[config.mk]
export PLATFORM = ihp-sg13g2
export DESIGN_NAME = stopwatch_ctrl
export DESIGN_NICKNAME = d
export VERILOG_FILES = /design/src/rtl/stopwatch_pkg.sv /design/src/rtl/button_debounce.sv /design/src/rtl/stopwatch_ctrl.sv
export SDC_FILE = /design/constraint.sdc
export NUM_CORES = 1
export LEC_CHECK = 0
export BUFFER_PORTS_ARGS = -buffer_cell sg13g2_buf_2
export CELL_PAD_IN_SITES_DETAIL_PLACEMENT = 1
export CELL_PAD_IN_SITES_GLOBAL_PLACEMENT = 1
export CORE_MARGIN = 20
export CORE_UTILIZATION = 30
export DETAILED_ROUTE_END_ITERATION = 6
export HOLD_SLACK_MARGIN = 0.08
export MAX_ROUTING_LAYER = Metal4
export PLACE_DENSITY = 0.6
export SLEW_MARGIN = 20
export SYNTH_ARGS = -nofsm -noshare
export SYNTH_HDL_FRONTEND = slang
export SYNTH_SLANG_ARGS = --single-unit
[constraint.sdc]
create_clock -name master_clock -period 1.7 [get_ports master_clock]
set_clock_uncertainty 0.15 [all_clocks]
set_input_delay 0.34 -clock master_clock [delete_from_list [all_inputs] [get_ports master_clock]]
set_output_delay 0.34 -clock master_clock [all_outputs]
set_load 0.02 [all_outputs]
[src/rtl/stopwatch_pkg.sv]
// Shared types and constants for the stopwatch controller.
// Latency: n/a (declarations only).
// Backpressure: n/a.
package stopwatch_pkg;

    // FSM encodings are visible on the state port, so the values are fixed.
    typedef enum logic [1:0] {
        ST_IDLE     = 2'd0,
        ST_RUNNING  = 2'd1,
        ST_PAUSED   = 2'd2,
        ST_LAP_HOLD = 2'd3
    } sw_state_t;

    // 10 ms at 50 MHz.
    localparam int DEBOUNCE_CYCLES_DEF = 500000;
    localparam int SYNC_STAGES_DEF     = 2;

    // The tick divider and counters advance in these states.
    function automatic logic is_counting(input sw_state_t s);
        return (s == ST_RUNNING) || (s == ST_LAP_HOLD);
    endfunction

endpackage

[src/rtl/button_debounce.sv]
// Synchroniser + debouncer + rising-edge press detector for one raw button.
// Latency: SYNC_STAGES + DEBOUNCE_CYCLES cycles from stable press to o_press.
// Backpressure: none; o_press is a one-cycle pulse that is never held.
module button_debounce
    import stopwatch_pkg::*;
#(
    parameter int DEBOUNCE_CYCLES = DEBOUNCE_CYCLES_DEF,
    parameter int SYNC_STAGES     = SYNC_STAGES_DEF
) (
    input  logic i_clk,
    input  logic i_rst_n,
    input  logic i_btn,
    output logic o_press
);

    // A single-flop synchroniser is never safe, so clamp the depth at 2.
    localparam int SYNC_N   = (SYNC_STAGES < 2) ? 2 : SYNC_STAGES;
    localparam int DEB_N    = (DEBOUNCE_CYCLES < 1) ? 1 : DEBOUNCE_CYCLES;
    localparam int CNT_W    = (DEB_N > 1) ? $clog2(DEB_N) : 1;
    localparam logic [CNT_W-1:0] CNT_LAST = CNT_W'(DEB_N - 1);

    logic [SYNC_N-1:0] r_sync;
    logic [SYNC_N-1:0] r_sync_vld;
    logic [CNT_W-1:0]  r_cnt;
    logic              r_level;
    logic              r_armed;
    logic              r_press;
    logic              w_sample;
    logic              w_sample_vld;

    assign w_sample     = r_sync[SYNC_N-1];
    assign w_sample_vld = r_sync_vld[SYNC_N-1];
    assign o_press      = r_press;

    // Synchroniser chain, plus a marker that reaches the last stage together
    // with the first real post-reset sample.
    always_ff @(posedge i_clk or negedge i_rst_n) begin
        if (!i_rst_n) begin
            r_sync     <= '0;
            r_sync_vld <= '0;
        end else begin
            r_sync     <= {r_sync[SYNC_N-2:0], i_btn};
            r_sync_vld <= {r_sync_vld[SYNC_N-2:0], 1'b1};
        end
    end

    // Debounce: the level flips after DEB_N consecutive samples that disagree
    // with it; any agreeing sample restarts the count. A press pulse fires on
    // the debounced rising edge only.
    always_ff @(posedge i_clk or negedge i_rst_n) begin
        if (!i_rst_n) begin
            r_cnt   <= '0;
            r_level <= 1'b0;
            r_press <= 1'b0;
        end else begin
            r_press <= 1'b0;
            if (w_sample == r_level) begin
                r_cnt <= '0;
            end else if (r_cnt == CNT_LAST) begin
                r_cnt   <= '0;
                r_level <= w_sample;
                r_press <= w_sample & r_armed;
            end else begin
                r_cnt <= r_cnt + 1'b1;
            end
        end
    end

    // Arm only after a released button has been seen since reset, so a button
    // held through reset release cannot produce a press.
    always_ff @(posedge i_clk or negedge i_rst_n) begin
        if (!i_rst_n) begin
            r_armed <= 1'b0;
        end else if (w_sample_vld && !w_sample && !r_level) begin
            r_armed <= 1'b1;
        end
    end

endmodule

[src/rtl/stopwatch_ctrl.sv]
// Stopwatch control FSM fed by three debounced buttons; lap path only when STOPWATCH_LAP_EN is defined.
// Latency: outputs update on the edge after the cycle a press pulse is high.
// Backpressure: none; events arriving while enable is low are dropped, not queued.
module stopwatch_ctrl
    import stopwatch_pkg::*;
#(
    parameter int DEBOUNCE_CYCLES = DEBOUNCE_CYCLES_DEF,
    parameter int SYNC_STAGES     = SYNC_STAGES_DEF
) (
    input  logic       master_clock,
    input  logic       reset_n,
    input  logic       enable,
    input  logic       btn_start_stop,
    input  logic       btn_lap,
    input  logic       btn_clear,
    output logic       count_en,
    output logic       clear_pulse,
    output logic       lap_latch,
    output logic       display_frozen,
    output logic [1:0] state
);

    sw_state_t r_state;
    sw_state_t w_state_nxt;
    logic      r_count_en;
    logic      r_clear_pulse;
    logic      w_clear_nxt;
    logic      w_lap_nxt;
    logic      w_ss_raw;
    logic      w_clr_raw;
    logic      w_lap_raw;
    logic      w_ev_clr;
    logic      w_ev_ss;
    logic      w_ev_lap;

    button_debounce #(
        .DEBOUNCE_CYCLES(DEBOUNCE_CYCLES),
        .SYNC_STAGES    (SYNC_STAGES)
    ) u_db_start_stop (
        .i_clk  (master_clock),
        .i_rst_n(reset_n),
        .i_btn  (btn_start_stop),
        .o_press(w_ss_raw)
    );

    button_debounce #(
        .DEBOUNCE_CYCLES(DEBOUNCE_CYCLES),
        .SYNC_STAGES    (SYNC_STAGES)
    ) u_db_clear (
        .i_clk  (master_clock),
        .i_rst_n(reset_n),
        .i_btn  (btn_clear),
        .o_press(w_clr_raw)
    );

`ifdef STOPWATCH_LAP_EN
    logic r_lap_latch;
    logic r_display_frozen;

    button_debounce #(
        .DEBOUNCE_CYCLES(DEBOUNCE_CYCLES),
        .SYNC_STAGES    (SYNC_STAGES)
    ) u_db_lap (
        .i_clk  (master_clock),
        .i_rst_n(reset_n),
        .i_btn  (btn_lap),
        .o_press(w_lap_raw)
    );

    // Lap outputs: split pulse and frozen-display select.
    always_ff @(posedge master_clock or negedge reset_n) begin
        if (!reset_n) begin
            r_lap_latch      <= 1'b0;
            r_display_frozen <= 1'b0;
        end else begin
            r_lap_latch      <= w_lap_nxt;
            r_display_frozen <= (w_state_nxt == ST_LAP_HOLD);
        end
    end

    assign lap_latch      = r_lap_latch;
    assign display_frozen = r_display_frozen;
`else
    logic w_lap_unused;

    assign w_lap_raw      = 1'b0;
    assign w_lap_unused   = btn_lap ^ w_lap_nxt;
    assign lap_latch      = 1'b0;
    assign display_frozen = 1'b0;
`endif

    // Enable masks all events; clear outranks start/stop, which outranks lap,
    // and a losing event in the same cycle is dropped.
    assign w_ev_clr = enable & w_clr_raw;
    assign w_ev_ss  = enable & w_ss_raw & ~w_clr_raw;
    assign w_ev_lap = enable & w_lap_raw & ~w_clr_raw & ~w_ss_raw;

    // Next-state and pulse decode.
    always_comb begin
        w_state_nxt = r_state;
        w_clear_nxt = 1'b0;
        w_lap_nxt   = 1'b0;
        case (r_state)
            ST_IDLE: begin
                if (w_ev_clr) begin
                    w_clear_nxt = 1'b1;
                end else if (w_ev_ss) begin
                    w_state_nxt = ST_RUNNING;
                end
            end
            ST_RUNNING: begin
                if (w_ev_ss) begin
                    w_state_nxt = ST_PAUSED;
                end else if (w_ev_lap) begin
                    w_state_nxt = ST_LAP_HOLD;
                    w_lap_nxt   = 1'b1;
                end
            end
            ST_LAP_HOLD: begin
                // Clear here only unfreezes the display; counters keep going.
                if (w_ev_clr) begin
                    w_state_nxt = ST_RUNNING;
                end else if (w_ev_ss) begin
                    w_state_nxt = ST_PAUSED;
                end else if (w_ev_lap) begin
                    w_lap_nxt = 1'b1;
                end
            end
            ST_PAUSED: begin
                if (w_ev_clr) begin
                    w_state_nxt = ST_IDLE;
                    w_clear_nxt = 1'b1;
                end else if (w_ev_ss) begin
                    w_state_nxt = ST_RUNNING;
                end
            end
            default: begin
                w_state_nxt = ST_IDLE;
            end
        endcase
    end

    // State register and the always-present registered outputs.
    always_ff @(posedge master_clock or negedge reset_n) begin
        if (!reset_n) begin
            r_state       <= ST_IDLE;
            r_count_en    <= 1'b0;
            r_clear_pulse <= 1'b0;
        end else begin
            r_state       <= w_state_nxt;
            r_count_en    <= enable & is_counting(w_state_nxt);
            r_clear_pulse <= w_clear_nxt;
        end
    end

    assign state       = r_state;
    assign count_en    = r_count_en;
    assign clear_pulse = r_clear_pulse;

endmodule
==> impl_metrics.ini, run 1 <==
[global_routing]
grt_max_degree = 9
grt_pass1_wl_um = 11900
grt_pass1_vias = 2006
gr-usage-metal2 = 0.0983
grt_usage = 0.0542
use_metal4 = 0.000513
antenna_found_initial = 0
grt_overflow = 0
grt_use_metal3 = 0.0615
gr-max-usage-layer = Metal2

[clock_network]
cts_setup_buffers = 0
cts_buffers = 9
cts_tree = done
clock_sinks = 54
insertion_delay_ns = 0.24
cts_root_buf = buf_4
clkTransAtPathRegs_ns = 0.05
htree_levels = 3
clk_path_buf_depth = 2

[critical_path]
cp_data_arrival_time_ns = 1.38
critPathCaptureType = flop
path_class = flop to flop
cp-start-kind = flop
crit_fanout = 8
cp.required_ns = 1.67

[floorplan]
dieWidth_um = 164
rows = 32
nWellTaps = 0
initial_utilization = 0.308
die_h_um = 164
core_area_um2 = 15000
dieArea_um2 = 26900
io_pins = 12

[drt]
num_vias = 1785
drc = 0
drtPass1Iterations = 6
wire_per_inst_um = 24.5
drt_iter0_markers = 48
viasPerCell = 6.31
wl_um = 6940
antenna_left = 0

[synth]
yosys-top-cells-count = dfrbpq_1, nor2_1, xnor2_1
synth-main-ff-cell = dfrbpq_1
synth_cell_types = 33
syn_inst = 245
synth-seq-cells = 54
avgSynthCellArea_um2 = 18.8
syn_area_um2 = 4620
synth_top_area_share = 0.573
yosysMostFrequentCell = dfrbpq_1
yosys.area.top_type = dfrbpq_1
seq_area_frac_synth = 0.573
synth_area_leaders = dfrbpq_1, xnor2_1, nor2_1
synth.yosys.warnings = 1

[sta]
rsz0062_at_grt = false
final-hold-violation-count = 0
slew_violations = 0
final-setup-viol-count = 0
fanout_violations = 0
max_freq_mhz = 710
tns_ns = 0
hold_ws_ns = 0.124
finalCritPeriodShare = 0.829
fin_crit_ns = 1.41
relSlewSlack = 0.882
layout_setup_ws_ns = 0.291
worst_pin_slew_ns = 0.295

[placed_design]
gp_congestion = 0.561
dpl.hpwl_um = 5130
port_buffers = 8
place_inst = 267
place_area_um2 = 4800
dp_slack_ns = 0.284

[pwr]
power_density_nw_per_um2 = 447
vdd_drop_max_uv = 2870
power.leakage_nw = 615
total_power_mw = 2.24

[hold_path]
min_path_type = primary input to flop

[final_layout]
final_nets = 289
area_delta_synth_final_pct = 8.73
stdcell_count = 283
n_antenna_cell = 0
layout-drive-gt1-share = 0.110
final_area_um2 = 5020
fin_util = 0.335

[run]
maxCapViolations = 0

[status]
status = finished clean
what timing repair did:
item / in CTS / in global routing
hold endpoints to repair: 5 / 0
gates resized for setup: 0 / 0
hold buffers: 5 / 0
routing by layer:
layer / wire length [um] / up-vias / part of all wire
Metal1: - / 957 / -
Metal5: 0 / - / 0
Metal2: 3710 / 820 / 0.53
Metal4: 47 / 0 / 0.0068
Metal3: 3180 / 8 / 0.46
state kept, by name, indices dropped and copies added (netlist names):
name,cells
u_db_clear.r_cnt,19
u_db_start_stop.r_cnt,19
state,2
u_db_clear.r_sync,2
u_db_clear.r_sync_vld,2
u_db_start_stop.r_sync,2
clear_pulse,1
count_en,1
u_db_clear.o_press,1
u_db_clear.r_armed,1
u_db_clear.r_level,1
u_db_start_stop.o_press,1
u_db_start_stop.r_armed,1
u_db_start_stop.r_level,1
layout by cell type (no fill, tap or decap), drive strengths merged, types with 3 or more instances in the layout:
master	netlist	routed
inv	15	17
xor2	7	7
o21ai	3	3
nor3	16	16
nand2	12	12
dfrbpq	54	54
xnor2	26	26
dlygate4sd3	0	5
and3	4	4
nor2	35	35
buf	10	40
nor4	19	19
nand4	11	11
nand3	9	9
mux2	6	6
cell type report:
| cell class | count | area (um^2) |
|---|---|---|
| Timing Repair Buffer | 36 | 328 |
| Clock buffer | 9 | 131 |
| Tie cell | 3 | 21.8 |
| Fill cell | 1050 | 9960 |
| Multi-Input combinational cell | 164 | 1800 |
| Sequential cell | 54 | 2650 |
| Clock inverter | 2 | 10.9 |
| Inverter | 15 | 81.6 |
kinds of logic (layout without fill, tap and decap cells):
logic type | after synthesis | in the layout | share of synthesized area
buf+inv | 25 | 62 | 0.0338
simple gates | 117 | 117 | 0.244
other cells | 2 | 3 | 0.00314
mux | 6 | 6 | 0.0240
xor+xnor | 33 | 33 | 0.104
flops | 54 | 54 | 0.573
compound gates | 8 | 8 | 0.0177
critical path, cell delays in order (launching register included):
cell and delay (ns):
dfrbpq_1 0.24, nand4_1 0.20, buf_1 0.19, nor4_1 0.27, nand2_1 0.11, mux2_1 0.14
final timing paths:
check / startpoint / to / slack [ns] / depth (start not counted)
worst max register to register: u_db_clear.r_cnt[0] / u_db_clear.r_cnt[14] / 0.29 / 5
worst max-delay path: u_db_clear.r_cnt[0] / u_db_clear.r_cnt[14] / 0.29 / 5
worst min-delay path: enable / count_en / 0.12 / 2
min in group asynchronous: reset_n / u_db_start_stop.r_cnt[8] / 0.19 / 1
max in group asynchronous: reset_n / u_db_clear.r_cnt[11] / 0.85 / 3
worst min register to register: u_db_clear.r_armed / u_db_clear.r_armed / 0.14 / 1
report_power, final:
| part | internal [mW] | switching [mW] |
|---|---|---|
| combinational | 0.0222 | 0.0343 |
| clock | 0.199 | 0.256 |
| sequential | 1.72 | 0.0116 |
| total | 1.94 | 0.302 |
Power figures use the tool's default switching activity.
==> run 2: changes to the inputs <==
--- a/config.mk
+++ b/config.mk
@@ -5,6 +5,7 @@
 export SDC_FILE = /design/constraint.sdc
 export NUM_CORES = 1
 export LEC_CHECK = 0
+export ABC_AREA = 1
 export BUFFER_PORTS_ARGS = -buffer_cell sg13g2_buf_2
 export CELL_PAD_IN_SITES_DETAIL_PLACEMENT = 1
 export CELL_PAD_IN_SITES_GLOBAL_PLACEMENT = 1
@@ -13,7 +14,7 @@
 export DETAILED_ROUTE_END_ITERATION = 6
 export HOLD_SLACK_MARGIN = 0.08
 export MAX_ROUTING_LAYER = Metal4
-export PLACE_DENSITY = 0.6
+export PLACE_DENSITY = 0.61
 export SLEW_MARGIN = 20
 export SYNTH_ARGS = -nofsm -noshare
 export SYNTH_HDL_FRONTEND = slang
==> constraint.sdc (replaced) <==
create_clock -name master_clock -period 1.3 [get_ports master_clock]
set_clock_uncertainty 0.15 [all_clocks]
set_input_delay 0.26 -clock master_clock [delete_from_list [all_inputs] [get_ports master_clock]]
set_output_delay 0.26 -clock master_clock [all_outputs]
set_load 0.02 [all_outputs]
==> run 2 against run 1 <==
Against the previous run:
- the run now ends with setup timing unresolved
- sequential power up 30%
- clock power up 48%
- fmax down 12%
- largest cell class unchanged
- largest power group unchanged
- highest routed layer unchanged
==> impl_metrics.ini, run 2 <==
[synth]
synthMuxAreaShare = 0
synth_comb_area_leader = simple AND/OR/NAND/NOR gates
synth_area_leaders = dfrbpq_1, nor3_1, nor2_1
synth-main-ff-cell = dfrbpq_1
yosys.area.top_type = dfrbpq_1
synth-seq-cells = 54
yosys-top-cells-count = dfrbpq_1, nor2_1, inv_1
synth_top_area_share = 0.622
syn_inst = 249
yosysMostFrequentCell = dfrbpq_1
synthXorXnorAreaFrac = 0.00682
syn_area_um2 = 4250
synth_cell_types = 25
avgSynthCellArea_um2 = 17.1
yosys.area_share.simple = 0.287
seq_area_frac_synth = 0.622
synth-compound-area-share = 0.0226
synth.yosys.warnings = 1

[sta]
finalCritPeriodShare = 1.23
hold_ws_ns = 0.140
layout_setup_ws_ns = -0.303
slew_violations = 0
fanout_violations = 0
relSlewSlack = 0.905
worst_pin_slew_ns = 0.239
final-hold-violation-count = 0
final-setup-viol-count = 17
fin_crit_ns = 1.60
max_freq_mhz = 624
rsz0062_at_grt = true

[clock_network]
clk_path_buf_depth = 2
htree_levels = 3
clock_sinks = 54
cts_tree = done
insertion_delay_ns = 0.24
clkTransAtPathRegs_ns = 0.05
cts_root_buf = buf_4
cts_buffers = 9

[pwr]
vdd_drop_max_uv = 5780
power_density_nw_per_um2 = 557
total_power_mw = 3.01
power.leakage_nw = 489

[floorplan]
nWellTaps = 0
dieWidth_um = 159
rows = 30
die_h_um = 159
io_pins = 12
initial_utilization = 0.316
dieArea_um2 = 25300
core_area_um2 = 13400

[critical_path]
reg2reg_slack_ns = -0.30
cp_data_arrival_time_ns = 1.58
path_class = flop to flop
r2r-start = u_db_start_stop.r_cnt[2]
critPathCaptureType = flop
regToRegEndpoint = u_db_start_stop.r_cnt[16]
rr_worst_depth = 11
crit_fanout = 4
cp-start-kind = flop
cp.required_ns = 1.28

[placed_design]
dp_slack_ns = -0.322
dpl.hpwl_um = 5070
place_inst = 314
port_buffers = 8
gp_congestion = 0.587

[final_layout]
final_nets = 355
mostFrequentLayoutCells = buf_1, dfrbpq_1, inv_1
stdcell_count = 354
top_regs = u_db_clear.r_cnt (19), u_db_start_stop.r_cnt (19)
area_delta_synth_final_pct = 27.2
mostFrequentLayoutCell = buf_1
layout-drive-gt1-share = 0.257
n_antenna_cell = 0

[drt]
drtPass1Iterations = 4
wire_per_inst_um = 20.5
viasPerCell = 5.36
wl_um = 7270
antenna_left = 0
num_vias = 1897
drc = 0
drt_iter0_markers = 50

[hold_path]
hold_path_end = clear_pulse
min_path_type = flop to flop
min_path_cells = 2
hp-start = u_db_clear.o_press

[global_routing]
grt_max_degree = 9
grt_overflow = 0
grt_usage = 0.0593
grt_pass1_vias = 2122
grt_pass1_wl_um = 12500
antenna_found_initial = 0

[run]
maxCapViolations = 0

[status]
status = complete, but fails checks
violations = setup timing
-- run 2: metal layers --
metal / up-vias / share of wire / global-route usage / routed length, um
Metal1: 1051 / - / - / -
Metal2: 829 / 0.57 / 0.113 / 4160
Metal3: 17 / 0.42 / 0.0635 / 3030
Metal4: 0 / 0.010 / 0 / 74
Metal5: - / 0 / - / 0
-- run 2: final cells by class --
type	count	area, um^2
multi-input cells	149	1530
clock buffers	14	167
inverters	40	230
flip-flops and latches	54	2650
tie cells	3	21.8
clock inverters	2	10.9
repair buffers	92	807
fillers	967	8030
-- run 2: critical path, cell delays in order (launching register included) --
cell and delay, ns:
dfrbpq_1 0.19, nand3_1 0.12, nor3_2 0.10, nand4_1 0.18, nor3_2 0.11, nand4_1 0.16
nor3_2 0.15, buf_1 0.11, nand2_2 0.05, inv_2 0.03, nand2b_1 0.05, a21oi_1 0.07
-- run 2: through the flow --
step                utilization  TNS (ns)  area, um^2
finish                    0.403     -3.28        5410
global route              0.403     -5.96        5410
CTS                       0.398     -4.00        5350
detailed placement        0.356     -2.98        4790
global placement          0.356     -2.20        4790
floorplan                     -     -2.81        4270
-- run 2: logic make-up after synthesis --
| group | Yosys count |
|---|---|
| AO/OA/AOI/OAI | 10 |
| XOR/XNOR | 2 |
| buffers and inverters | 44 |
| flip-flops | 54 |
| other | 2 |
| AND/OR/NAND/NOR | 137 |
-- run 2: worst max-delay path by stage --
stage,start,to,cells past startpoint
after floorplan,u_db_clear.r_cnt[0],u_db_clear.r_cnt[18],9
after global placement,u_db_start_stop.r_cnt[2],u_db_start_stop.r_cnt[18],9
after detailed placement,u_db_start_stop.r_cnt[2],u_db_start_stop.r_cnt[18],9
after CTS,u_db_start_stop.r_cnt[2],u_db_start_stop.r_cnt[17],9
after global routing,u_db_start_stop.r_cnt[2],u_db_start_stop.r_cnt[16],11
final,u_db_start_stop.r_cnt[2],u_db_start_stop.r_cnt[16],11
-- run 2: where the power goes --
group | internal (mW) | switching (mW)
Combinational | 0.0365 | 0.0559
Clock | 0.303 | 0.372
Sequential | 2.24 | 0.00587
-- run 2: what timing repair did --
action	4_1_cts	5_1_grt
hold buffers	6	0
pin swaps	9	16
gates resized for setup	25	32
endpoints found under the hold margin	8	0
cloned	0	0
setup buffers	43	10
setup endpoints to repair	17	34
